--- config.mk ---
export PLATFORM = asap7
export DESIGN_NAME = dff_pipe_flat
export DESIGN_NICKNAME = d
export VERILOG_FILES = /design/src/rtl/nmc_pkg.sv /design/src/rtl/dff_pipe_if.sv /design/src/rtl/dff_pipe_stage.sv /design/src/rtl/dff_pipe.sv /design/src/flat_wrapper.sv
export SDC_FILE = /design/constraint.sdc
export NUM_CORES = 1
export LEC_CHECK = 0
export CAP_MARGIN = 20
export CORE_MARGIN = 3
export CORE_UTILIZATION = 30
export CORNER = BC
export DETAILED_ROUTE_END_ITERATION = 8
export DONT_BUFFER_PORTS = 1
export HOLD_SLACK_MARGIN = 5.0
export RECOVER_POWER = 100
export SLEW_MARGIN = 0
export SYNTH_ARGS = -nofsm -noshare
export SYNTH_HDL_FRONTEND = slang
export SYNTH_SLANG_ARGS = --single-unit
--- constraint.sdc ---
# times in ps, capacitances in fF
create_clock -name sys_clk -period 420 [get_ports sys_clk]
set_input_delay 21 -clock sys_clk [delete_from_list [all_inputs] [get_ports sys_clk]]
set_output_delay 21 -clock sys_clk [all_outputs]
set_load 2 [all_outputs]
--- src/rtl/nmc_pkg.sv ---
// Shared constants and helpers for the MAC subarray datapath.
//   NMC_WIDTH / NMC_DEPTH : default data width and pipeline depth
//   sel_w()               : width of a field able to hold 0..depth
package nmc_pkg;

  localparam int NMC_WIDTH = 8;
  localparam int NMC_DEPTH = 4;

  function automatic int sel_w(input int depth);
    return $clog2(depth + 1);
  endfunction

endpackage

--- src/rtl/dff_pipe_if.sv ---
// Data/tap bundle of the dff_pipe delay line.
//   master : drives d, d_valid, dly_sel; observes q, q_valid, busy, vld_cnt
//   slave  : the pipeline itself
interface dff_pipe_if
  import nmc_pkg::*;
#(
  parameter int WIDTH = NMC_WIDTH,
  parameter int SELW  = sel_w(NMC_DEPTH)
);

  logic [WIDTH-1:0] d;
  logic             d_valid;
  logic [SELW-1:0]  dly_sel;
  logic [WIDTH-1:0] q;
  logic             q_valid;
  logic             busy;
  logic [SELW-1:0]  vld_cnt;

  modport master (
    output d, d_valid, dly_sel,
    input  q, q_valid, busy, vld_cnt
  );

  modport slave (
    input  d, d_valid, dly_sel,
    output q, q_valid, busy, vld_cnt
  );

endinterface

--- src/rtl/dff_pipe_stage.sv ---
// One stage of the delay line: WIDTH data bits plus a valid bit.
//   sys_clk, rst_n : clock, synchronous active-low reset
//   en             : advance enable (0 = hold)
//   flush          : clear valid (and data when CLR_DATA=1), ignores en
//   d_in, v_in     : previous stage (or pipe input)
//   d_out, v_out   : registered stage contents
module dff_pipe_stage
  import nmc_pkg::*;
#(
  parameter int WIDTH    = NMC_WIDTH,
  parameter bit CLR_DATA = 1'b1
) (
  input  logic             sys_clk,
  input  logic             rst_n,
  input  logic             en,
  input  logic             flush,
  input  logic [WIDTH-1:0] d_in,
  input  logic             v_in,
  output logic [WIDTH-1:0] d_out,
  output logic             v_out
);

  always_ff @(posedge sys_clk) begin
    if (!rst_n) begin
      d_out <= '0;
      v_out <= 1'b0;
    end else if (flush) begin
      v_out <= 1'b0;
      if (CLR_DATA) d_out <= '0;
    end else if (en) begin
      d_out <= d_in;
      v_out <= v_in;
    end
  end

endmodule

--- src/rtl/dff_pipe.sv ---
// WIDTH-bit, DEPTH-stage register pipeline with per-stage valids, global
// stall, synchronous flush and a runtime-selectable output tap.
//   sys_clk, rst_n : clock, synchronous active-low reset
//   sys_en         : advance enable (0 = stall, all state holds)
//   flush          : clear all stage valids (and data when CLR_DATA=1)
//   bus.d/d_valid  : input item
//   bus.dly_sel    : requested delay 0..DEPTH (larger values saturate)
//   bus.q/q_valid  : item at the selected tap (0 = combinational bypass)
//   bus.busy       : any stage holds a valid item
//   bus.vld_cnt    : number of stages holding valid items
module dff_pipe
  import nmc_pkg::*;
#(
  parameter int WIDTH    = NMC_WIDTH,
  parameter int DEPTH    = NMC_DEPTH,
  parameter int SELW     = sel_w(DEPTH),
  parameter int RST_DLY  = DEPTH,
  parameter bit CLR_DATA = 1'b1
) (
  input  logic       sys_clk,
  input  logic       rst_n,
  input  logic       sys_en,
  input  logic       flush,
  dff_pipe_if.slave  bus
);

  // Index 0 is the pipe input; 1..DEPTH are the registered stages.
  logic [WIDTH-1:0] data_p [DEPTH+1];
  logic [DEPTH:0]   vld_p;
  logic [SELW-1:0]  dly_r;
  logic [SELW-1:0]  cnt_r;

  function automatic logic [SELW-1:0] sat_sel(input logic [SELW-1:0] s);
    if (int'(s) > DEPTH) return SELW'(DEPTH);
    return s;
  endfunction

  assign data_p[0] = bus.d;
  assign vld_p[0]  = bus.d_valid;

  // ---- register stages 1..DEPTH ----
  for (genvar i = 1; i <= DEPTH; i++) begin : g_stage
    dff_pipe_stage #(
      .WIDTH    (WIDTH),
      .CLR_DATA (CLR_DATA)
    ) u_stage (
      .sys_clk (sys_clk),
      .rst_n   (rst_n),
      .en      (sys_en),
      .flush   (flush),
      .d_in    (data_p[i-1]),
      .v_in    (vld_p[i-1]),
      .d_out   (data_p[i]),
      .v_out   (vld_p[i])
    );
  end

  assign bus.busy    = |vld_p[DEPTH:1];
  assign bus.vld_cnt = cnt_r;

  // The tap only moves while the pipe is empty, so a retarget can never
  // skip or repeat an in-flight item.
  always_ff @(posedge sys_clk) begin
    if (!rst_n) begin
      dly_r <= SELW'(RST_DLY);
    end else if (sys_en && !bus.busy) begin
      dly_r <= sat_sel(bus.dly_sel);
    end
  end

  // Incremental popcount: one in at stage 1, one out past stage DEPTH.
  always_ff @(posedge sys_clk) begin
    if (!rst_n) begin
      cnt_r <= '0;
    end else if (flush) begin
      cnt_r <= '0;
    end else if (sys_en) begin
      cnt_r <= cnt_r + SELW'(bus.d_valid) - SELW'(vld_p[DEPTH]);
    end
  end

  // ---- output tap ----
  always_comb begin
    bus.q       = bus.d;
    bus.q_valid = bus.d_valid & sys_en & ~flush;
    if (dly_r != '0) begin
      bus.q       = data_p[dly_r];
      bus.q_valid = vld_p[dly_r];
    end
  end

endmodule

--- src/flat_wrapper.sv ---
// flat-port wrapper written by rule: the top's interface ports become plain ports
module dff_pipe_flat import nmc_pkg::*;
#(
  parameter int WIDTH    = NMC_WIDTH,
  parameter int DEPTH    = NMC_DEPTH,
  parameter int SELW     = sel_w(DEPTH),
  parameter int RST_DLY  = DEPTH,
  parameter bit CLR_DATA = 1'b1
)
  (sys_clk, rst_n, sys_en, flush, bus_d, bus_d_valid, bus_dly_sel, bus_q, bus_q_valid, bus_busy, bus_vld_cnt);
  dff_pipe_if #(.WIDTH(WIDTH), .SELW(SELW)) bus_i ();
  input  logic sys_clk;
  input  logic rst_n;
  input  logic sys_en;
  input  logic flush;
  input wire logic [$bits(bus_i.d)-1:0] bus_d;
  input wire logic [$bits(bus_i.d_valid)-1:0] bus_d_valid;
  input wire logic [$bits(bus_i.dly_sel)-1:0] bus_dly_sel;
  output wire logic [$bits(bus_i.q)-1:0] bus_q;
  output wire logic [$bits(bus_i.q_valid)-1:0] bus_q_valid;
  output wire logic [$bits(bus_i.busy)-1:0] bus_busy;
  output wire logic [$bits(bus_i.vld_cnt)-1:0] bus_vld_cnt;
  assign bus_i.d = bus_d;
  assign bus_i.d_valid = bus_d_valid;
  assign bus_i.dly_sel = bus_dly_sel;
  assign bus_q = bus_i.q;
  assign bus_q_valid = bus_i.q_valid;
  assign bus_busy = bus_i.busy;
  assign bus_vld_cnt = bus_i.vld_cnt;
  dff_pipe #(.WIDTH(WIDTH), .DEPTH(DEPTH), .SELW(SELW), .RST_DLY(RST_DLY), .CLR_DATA(CLR_DATA)) u_core (.sys_clk(sys_clk), .rst_n(rst_n), .sys_en(sys_en), .flush(flush), .bus(bus_i));
endmodule
==> results.ini, run 1 <==
[clocking]
clk_latency_ps=42
ctsRootBufferMaster=BUFx2
cts_tree=built
numClockSinks=42
clk_pin_slew_worst_paths_ps=30
htree_levels=2
ctsHoldBuffers=23
cts_buffer_depth=2
cts_resized=0
postCtsSetupBuffers=0
cts_inserted_buffers=5

[logic_synthesis]
yosysTopAreaCellShare_pct=39.18
syn_avg_cell_area_um2=0.1245
ys_types=24
synth_warnings=1
synth_fp_nets=268
synth_flop_cell=DFFHQNx1
ys_top_cells_by_area=DFFHQNx1 (39%), OA211x2 (17%), NAND2x1 (13%)
async_reset_ff_share_pct=0
synthesis.area_um2=31.26
ys_seq_elements=42
netlist_instances=251
yosysTopAreaCell=DFFHQNx1
seq_area_frac_synth_pct=39.18

[global_route]
gr-total-overflow=0
use_m4_pct=1.230
grtUsagem2_pct=5.703
grt_pass1_wl_um=974
grt_max_degree=53
gr-usage-m3_pct=5.508
busiest_layer=M2
grt_pass1_vias=2057
grt_usage_pct=2.841

[setup_path]
worstPathArrival_ps=246
cp-end-kind=output pin
critPathMaxFanout=30
crit_required_ps=399
path_cells=AND2x4 -> OA211x2 -> AO221x1
criticalPathCategory=reg -> out
startpoint_type=flip-flop
slowest_stage=DFFHQNx1
slowest_delay_ps=104

[floorplan]
rows=36
die-area_um2=262.7
dieWidth_um=16.21
start_util_pct=31.68
die_h_um=16.21
ios=29
core_area_um2=98.68

[layout]
area_growth_pct=11.10
final_util_pct=35.20
drive_gt1_share_pct=34.96
diodes=0
final_common_cell=NAND2x1
layout.nets=282
final_cell_mix=NAND2x1 (46), OA211x2 (45), INVx1 (42), DFFHQNx1 (42), BUFx2 (28)

[detailed_routing]
antenna_left=0
wl_um=626
drt-initial-drc-count=64
drtPass1Iterations=3
wire_per_inst_um=1.852
drc_errors=0
vias=2109
avgViaCountPerCell=6.240

[timing]
fin_skew_ps=4.774
hold_viol=0
slew_violations=0
worstMarginPinSlew_ps=188.2
period_needed_ps=266.7
grt_setup_unrepaired=no
setup_violations=0
slew_headroom_pct=41.18
final.period_utilization_pct=63.50
tns_ps=0
timing.fmax_mhz=3750

[power_and_ir_drop]
swShare_pct=25.22
p_switching_uw=84.43
peakVddDrop_mv=2.641
cellInternalPower_uw=250.3
power_frac_clock_pct=36.6
p_comb_share_pct=14.5
p_leak_uw=0.02178
seq_power_share_pct=48.8
p_per_area_nw_per_um2=9638

[placed_design]
io_buffer_count=0
dp_hpwl_um=424.3
globalplace.congestion=0.4991

[run]
cap_viol_max_count=0

[status]
status=complete, no violations

[hold_path]
hold_path.class=in -> reg

[cell usage after synthesis, types with 3 or more instances]
cell type / instances
INVx1: 42
AND2x4: 3
AND2x2: 5
OA211x2: 45
NOR2x1: 10
BUFx2: 8
AOI21x1: 3
AO21x1: 7
NAND2x1: 46
AND3x1: 6
BUFx3: 6
AO221x1: 8
OAI21x1: 3
DFFHQNx1: 42
OA21x2: 5
[cells by family (layout without fill, tap and decap cells)]
logic type / after synthesis / after routing / share of synthesized area, %
flops: 42 / 42 / 39.18
fa+ha+maj: 1 / 1 / 0.6530
simple gates: 72 / 72 / 20.76
buf+inv: 60 / 75 / 10.73
xor+xnor: 2 / 2 / 1.026
compound gates: 74 / 74 / 27.66
[through the flow]
step                      instance area, um2  instances  hold WS (ps)  setup slack (ps)  total power (uW)
after floorplan                        31.26        251         15.59             241.1             211.0
after global placement                 31.96        307         16.22             200.4             209.0
after detailed placement               31.96        307         16.25             198.1             209.2
after CTS                              34.79        338         5.944             149.8             337.5
after global routing                   34.73        338         7.562             145.2             343.1
final                                  34.73        338         8.664             153.3             334.7
[critical path: cells and delay by family, from the launching register on]
| family | cells | cell delay, ps |
|---|---|---|
| flops | 1 | 104 |
| compound gates | 2 | 55 |
| simple gates | 1 | 41 |
[power groups by stage]
stage          logic [uW]  registers [uW]  clock network, uW
6_report             48.6             163                123
5_1_grt              51.6             164                127
4_1_cts              49.6             164                124
3_5_place_dp         39.9             169                  0
3_3_place_gp         39.7             169                  0
2_1_floorplan        44.2             167                  0
[path summary, 6_finish.rpt]
path,startpoint,end,slack [ps],cells after the start
hold reg to reg,u_core.g_stage[2].u_stage.d_out[2]$_SDFFE_PP0P_,u_core.g_stage[3].u_stage.d_out[2]$_SDFFE_PP0P_,51,2
hold / removal,rst_n,u_core.dly_r[2]$_SDFFE_PN1P_,9,4
setup / recovery,u_core.dly_r[1]$_SDFFE_PN0P_,bus_q[6],153,3
setup reg to reg,u_core.g_stage[4].u_stage.v_out$_SDFFE_PP0P_,u_core.bus.vld_cnt[2]$_SDFFE_PP0P_,236,7
[sequential cells by signal, indices dropped and copies added (netlist names)]
register                      flops
u_core.bus.vld_cnt                3
u_core.dly_r                      3
u_core.g_stage.u_stage.d_out     32
u_core.g_stage.u_stage.v_out      4
[area by class of cell]
type / instances / area [um2]
Fill cell: 503 / 63.95
Timing Repair Buffer: 23 / 1.677
Multi-Input combinational cell: 149 / 15.60
Sequential cell: 42 / 12.25
Tap cell: 72 / 2.100
Clock buffer: 8 / 1.152
Inverter: 44 / 1.954
[routing by layer]
layer  wire length (um)  share of wire (%)
M7                    0                  0
M6                    0                  0
M5                   48                7.7
M4                   39                6.2
M3                  292                 47
M2                  246                 39
Note: power is estimated with default switching activity, not from simulation.
==> run 2: changes to the inputs <==
==> constraint.sdc (replaced) <==
# times in ps, capacitances in fF
create_clock -name sys_clk -period 220 [get_ports sys_clk]
set_input_delay 11 -clock sys_clk [delete_from_list [all_inputs] [get_ports sys_clk]]
set_output_delay 11 -clock sys_clk [all_outputs]
set_load 2 [all_outputs]
==> run 2 against run 1 <==
Die area did not move; critical path depth did not move; sequential power rose by 90%; wire length fell by 3.5%; combinational power rose by 100%; clock skew fell by 1.8 ps; sequential share of layout area fell by 0.73 points; via count rose by 1.3%; largest power group unchanged.
==> results.ini, run 2 (synthesized netlist as in run 1, its figures left out) <==
[status]
status=complete, no violations

[detailed_routing]
wl_m2_um=225
drtPass1Iterations=4
drt-initial-drc-count=92
wl_m4_um=49
wl_um=604
wire_per_inst_um=1.736
avgViaCountPerCell=6.138
drc_errors=0
vias=2136
antenna_left=0
wl_m3_um=280

[layout]
largest_reg_flops=32
reg.largest.list=u_core.g_stage.u_stage.d_out (32), u_core.g_stage.u_stage.v_out (4)
diodes=0
layout.nets=292
final_cell_mix=NAND2x1 (46), OA211x2 (45), INVx1 (42)
top_register=u_core.g_stage.u_stage.d_out
area_growth_pct=13.57
drive_gt1_share_pct=37.68
final_common_cell=NAND2x1

[global_route]
grt_max_degree=56
grt_pass1_wl_um=956
grt_usage_pct=2.823
gr-total-overflow=0
grt_pass1_vias=2055

[setup_path]
slowest_stage=DFFHQNx1
path_cells=AND2x4 -> OA211x2 -> AO221x1
crit_required_ps=209
startpoint_type=flip-flop
cp-end-kind=output pin
cp_top_family=flip-flops
worstPathArrival_ps=198
criticalPathCategory=reg -> out
critPathMaxFanout=10
path_buf_inv=0
slowest_delay_ps=69

[timing]
fin_skew_ps=2.926
grt_setup_unrepaired=no
final.period_utilization_pct=95.13
slew_headroom_pct=39.99
worstMarginPinSlew_ps=192.0
setup_violations=0
slew_violations=0
setup_ws_ps=10.72
tns_ps=0
hold_viol=0
period_needed_ps=209.3
timing.fmax_mhz=4778

[floorplan]
ios=29
dieWidth_um=16.21
die_h_um=16.21
die-area_um2=262.7
rows=36
start_util_pct=31.68
core_area_um2=98.68

[clocking]
cts_tree=built
numClockSinks=42
htree_levels=2
clk_pin_slew_worst_paths_ps=29
cts_buffer_depth=2
cts_inserted_buffers=5
clk_latency_ps=40
ctsRootBufferMaster=BUFx2

[hold_path]
hold_path.class=in -> reg

[power_and_ir_drop]
peakVddDrop_mv=4.072
p_per_area_nw_per_um2=18030
p_leak_uw=0.02249

[placed_design]
globalplace.congestion=0.5114
pre_cts_slack_ps=34.09
dp_hpwl_um=418.6
io_buffer_count=0

[run]
cap_viol_max_count=0

[run 2: timing repair]
item / in CTS / in global routing
hold endpoints to repair: 33 / 0
resized for setup: 0 / 1
endpoints found under the setup margin: 0 / 4
hold buffers: 31 / 0
setup buffers: 0 / 0
[run 2: path summary, 6_finish.rpt]
| path | startpoint | to | slack (ps) | cells after the start |
|---|---|---|---|---|
| setup / recovery | u_core.dly_r[0]$_SDFFE_PN0P_ | bus_q[4] | 11 | 3 |
| hold / removal | bus_d_valid | u_core.g_stage[1].u_stage.v_out$_SDFFE_PP0P_ | 7 | 3 |
| setup reg to reg | u_core.g_stage[4].u_stage.v_out$_SDFFE_PP0P_ | u_core.bus.vld_cnt[2]$_SDFFE_PP0P_ | 37 | 7 |
| hold reg to reg | u_core.g_stage[2].u_stage.d_out[2]$_SDFFE_PP0P_ | u_core.g_stage[3].u_stage.d_out[2]$_SDFFE_PP0P_ | 51 | 2 |
[run 2: tightest hold or removal path: stages]
cell     delay, ps
BUFx2           14
OA211x2         22
BUFx2           13
[run 2: metal layers]
metal / global-route usage, % / part of all wire, % / vias up
M4: 1.423 / 8.1 / 30
M6: 0 / 0 / 0
M7: 0 / 0 / -
M3: 5.463 / 46 / 82
M2: 5.456 / 37 / 1138
M1: - / - / 886
M5: 1.475 / 8.1 / 0
[run 2: per-stage QoR]
step	std cells	area (um2)	hold slack [ps]	utilization (%)	power (uW)
2_1_floorplan	251	31.26	5.586	-	402.9
4_1_cts	348	35.55	5.454	36.02	645.6
5_1_grt	348	35.50	5.047	35.98	659.1
3_3_place_gp	309	32.13	6.286	32.57	399.3
6_report	348	35.50	6.542	35.98	640.2
3_5_place_dp	309	32.13	6.304	32.57	399.8
[run 2: layout make-up]
| cell class | count | area [um2] |
|---|---|---|
| fill | 501 | 63.18 |
| clock buffer | 8 | 1.152 |
| multi-input combinational | 149 | 15.60 |
| tap | 72 | 2.100 |
| inverter | 44 | 1.954 |
| timing repair buffer | 33 | 2.435 |
| sequential | 42 | 12.26 |
[run 2: power breakdown]
group          switching (uW)  leakage [uW]  total (uW)  internal (uW)
sequential               10.7       0.00689         310            299
combinational            49.9        0.0146        98.6           48.7
clock                    98.8      0.000989         232            133
==> run 3: changes to the inputs <==
--- a/config.mk
+++ b/config.mk
@@ -9,6 +9,7 @@
 export CORE_MARGIN = 3
 export CORE_UTILIZATION = 30
 export CORNER = BC
+export CTS_BUF_LIST = BUFx16f_ASAP7_75t_R
 export DETAILED_ROUTE_END_ITERATION = 8
 export DONT_BUFFER_PORTS = 1
 export HOLD_SLACK_MARGIN = 5.0
==> constraint.sdc (replaced) <==
# times in ps, capacitances in fF
create_clock -name sys_clk -period 220 [get_ports sys_clk]
set_input_delay 33 -clock sys_clk [delete_from_list [all_inputs] [get_ports sys_clk]]
set_output_delay 33 -clock sys_clk [all_outputs]
set_load 2 [all_outputs]
==> run 3 against run 2 <==
Cell area is 4.1% lower; critical path depth grew 1; clock skew down 0.73 ps; sequential share of layout area is 1.5 points higher; utilization down 1.5 points; sequential cell count stayed put; die area unchanged; wire length shrank 1.8%; critical endpoint is now bus_q[0]; largest cell class unchanged; highest routed layer unchanged.
==> results.ini, run 3 (synthesized netlist as in run 1, its figures left out) <==
[power_and_ir_drop]
p_leak_uw=0.02189
swShare_pct=23.34
p_comb_share_pct=11.0
p_switching_uw=168.1
seq_power_share_pct=43.5
cellInternalPower_uw=552.0
power_frac_clock_pct=45.5
peakVddDrop_mv=5.862
p_per_area_nw_per_um2=21160

[setup_path]
criticalPathCategory=reg -> out
worstPathArrival_ps=180
path_buf_inv=1
slowest_stage=DFFHQNx2
crit_required_ps=187
crit_path_start=u_core.dly_r[1]$_SDFFE_PN0P_
slowest_delay_ps=53
path_cells=BUFx6f -> NAND2x1 -> OA211x2 -> AO221x1
startpoint_type=flip-flop
reg2reg_slack_ps=40
cp_top_family=compound AO/OA/AOI/OAI gates
critPathMaxFanout=24
worstReg2RegEnd=u_core.bus.vld_cnt[2]$_SDFFE_PP0P_
cp_num_cells=4
cp-end-kind=output pin
r2r_cells=7
regToRegStartpoint=u_core.g_stage[4].u_stage.v_out$_SDFFE_PP0P_

[placed_design]
pre_cts_slack_ps=33.98
place_area_um2=32.28
dp_hpwl_um=425.7
globalplace.congestion=0.5000
io_buffer_count=0

[status]
status=complete, no violations

[clocking]
postCtsSetupBuffers=0
clk_latency_ps=32
cts_buffer_depth=2
htree_levels=2
cts_inserted_buffers=5
numClockSinks=42
ctsRootBufferMaster=BUFx16f
clk_pin_slew_worst_paths_ps=8
cts_tree=built

[timing]
timing.hold.ws_ps=9.994
period_needed_ps=212.5
setup_violations=0
tns_ps=0
worstMarginPinSlew_ps=85.98
grt_setup_unrepaired=no
fin_skew_ps=2.200
setup_ws_ps=7.492
slew_violations=0
timing.fmax_mhz=4706
final.period_utilization_pct=96.59
hold_viol=0
slew_headroom_pct=73.13

[floorplan]
die_h_um=16.21
core_area_um2=98.68
ios=29
start_util_pct=31.68
die-area_um2=262.7
dieWidth_um=16.21
rows=36

[detailed_routing]
avgViaCountPerCell=6.450
drc_errors=0
wl_um=593
wl_m2_um=239
wl_m3_um=259
drtPass1Iterations=4
wire_per_inst_um=1.865
wl_m4_um=38
drt-initial-drc-count=68
vias=2051
antenna_left=0

[hold_path]
worstHoldStart=rst_n
min_to=u_core.dly_r[2]$_SDFFE_PN1P_
hold_path.class=in -> reg
hold_path_depth=2

[layout]
final_common_cell=NAND2x1
fin_area_um2=34.03
top_register=u_core.g_stage.u_stage.d_out
layout.nets=263
final_util_pct=34.49
diodes=0
multi_input_area_um2=15.60
final_cell_mix=NAND2x1 (46), OA211x2 (45), INVx1 (42)
reg.largest.list=u_core.g_stage.u_stage.d_out (32), u_core.g_stage.u_stage.v_out (4)
nFillCells=497
seq_area_um2=12.26
drive_gt1_share_pct=30.08
largest_reg_flops=32
area_growth_pct=8.860

[global_route]
use_m4_pct=1.260
gr-usage-m3_pct=4.901
grt_pass1_wl_um=934
gr-total-overflow=0
grt_max_degree=58
busiest_layer=M2
grtUsagem2_pct=5.814
grt_pass1_vias=1848
grt_usage_pct=2.750

[run]
cap_viol_max_count=0

[run 3: cell types whose count changed in the layout (fill, tap and decap cells not counted), sizes merged]
cell / previous run / this run
INV: 44 / 46
BUF: 41 / 9
[run 3: how the worst max path moves through the flow]
stage                                              end  slack (ps)
floorplan           u_core.bus.vld_cnt[2]$_SDFFE_PP0P_          41
global placement    u_core.bus.vld_cnt[2]$_SDFFE_PP0P_          36
detailed placement  u_core.bus.vld_cnt[2]$_SDFFE_PP0P_          34
CTS                                           bus_q[1]           2
global route                                  bus_q[0]           1
finish                                        bus_q[0]           7
[run 3: final cells by class]
type	instances	share of cell area, %
inverters	44	5.741
flip-flops and latches	42	36.03
multi-input cells	149	45.84
clock buffers	5	4.713
repair buffers	4	1.114
clock inverters	2	0.3856
well taps	72	6.170
[run 3: per-stage QoR]
stage,std cells,total power (uW)
floorplan,251,402.9
finish,318,720.1
detailed placement,310,400.7
global route,318,738.6
CTS,318,726.9
global placement,310,400.1
[run 3: power by group through the flow]
stage	clock [uW]	sequential (uW)	combinational [uW]
floorplan	0	318	84.4
global placement	0	320	79.9
detailed placement	0	320	80.5
CTS	332	314	81.4
global route	340	313	85.1
finish	328	313	79.4
[run 3: worst register-to-register path: stages, from the launching register on]
cell      delay, ps
DFFHQNx1         43
INVx1            15
AND2x2           22
OAI21x1          10
FAx1             18
XOR2x2           32
AND3x1           18
OA21x2           15
[run 3: routing by layer]
layer,part of all wire [%],up-vias
M7,0,-
M6,0,0
M5,9.3,0
M4,6.4,32
M3,44,66
M2,40,1127
M1,-,826
[run 3: repair_timing]
item | 4_1_cts | 5_1_grt
resized for setup | 0 | 1
endpoints found under the setup margin | 0 | 6
hold buffers | 1 | 0
hold endpoints to repair | 3 | 0
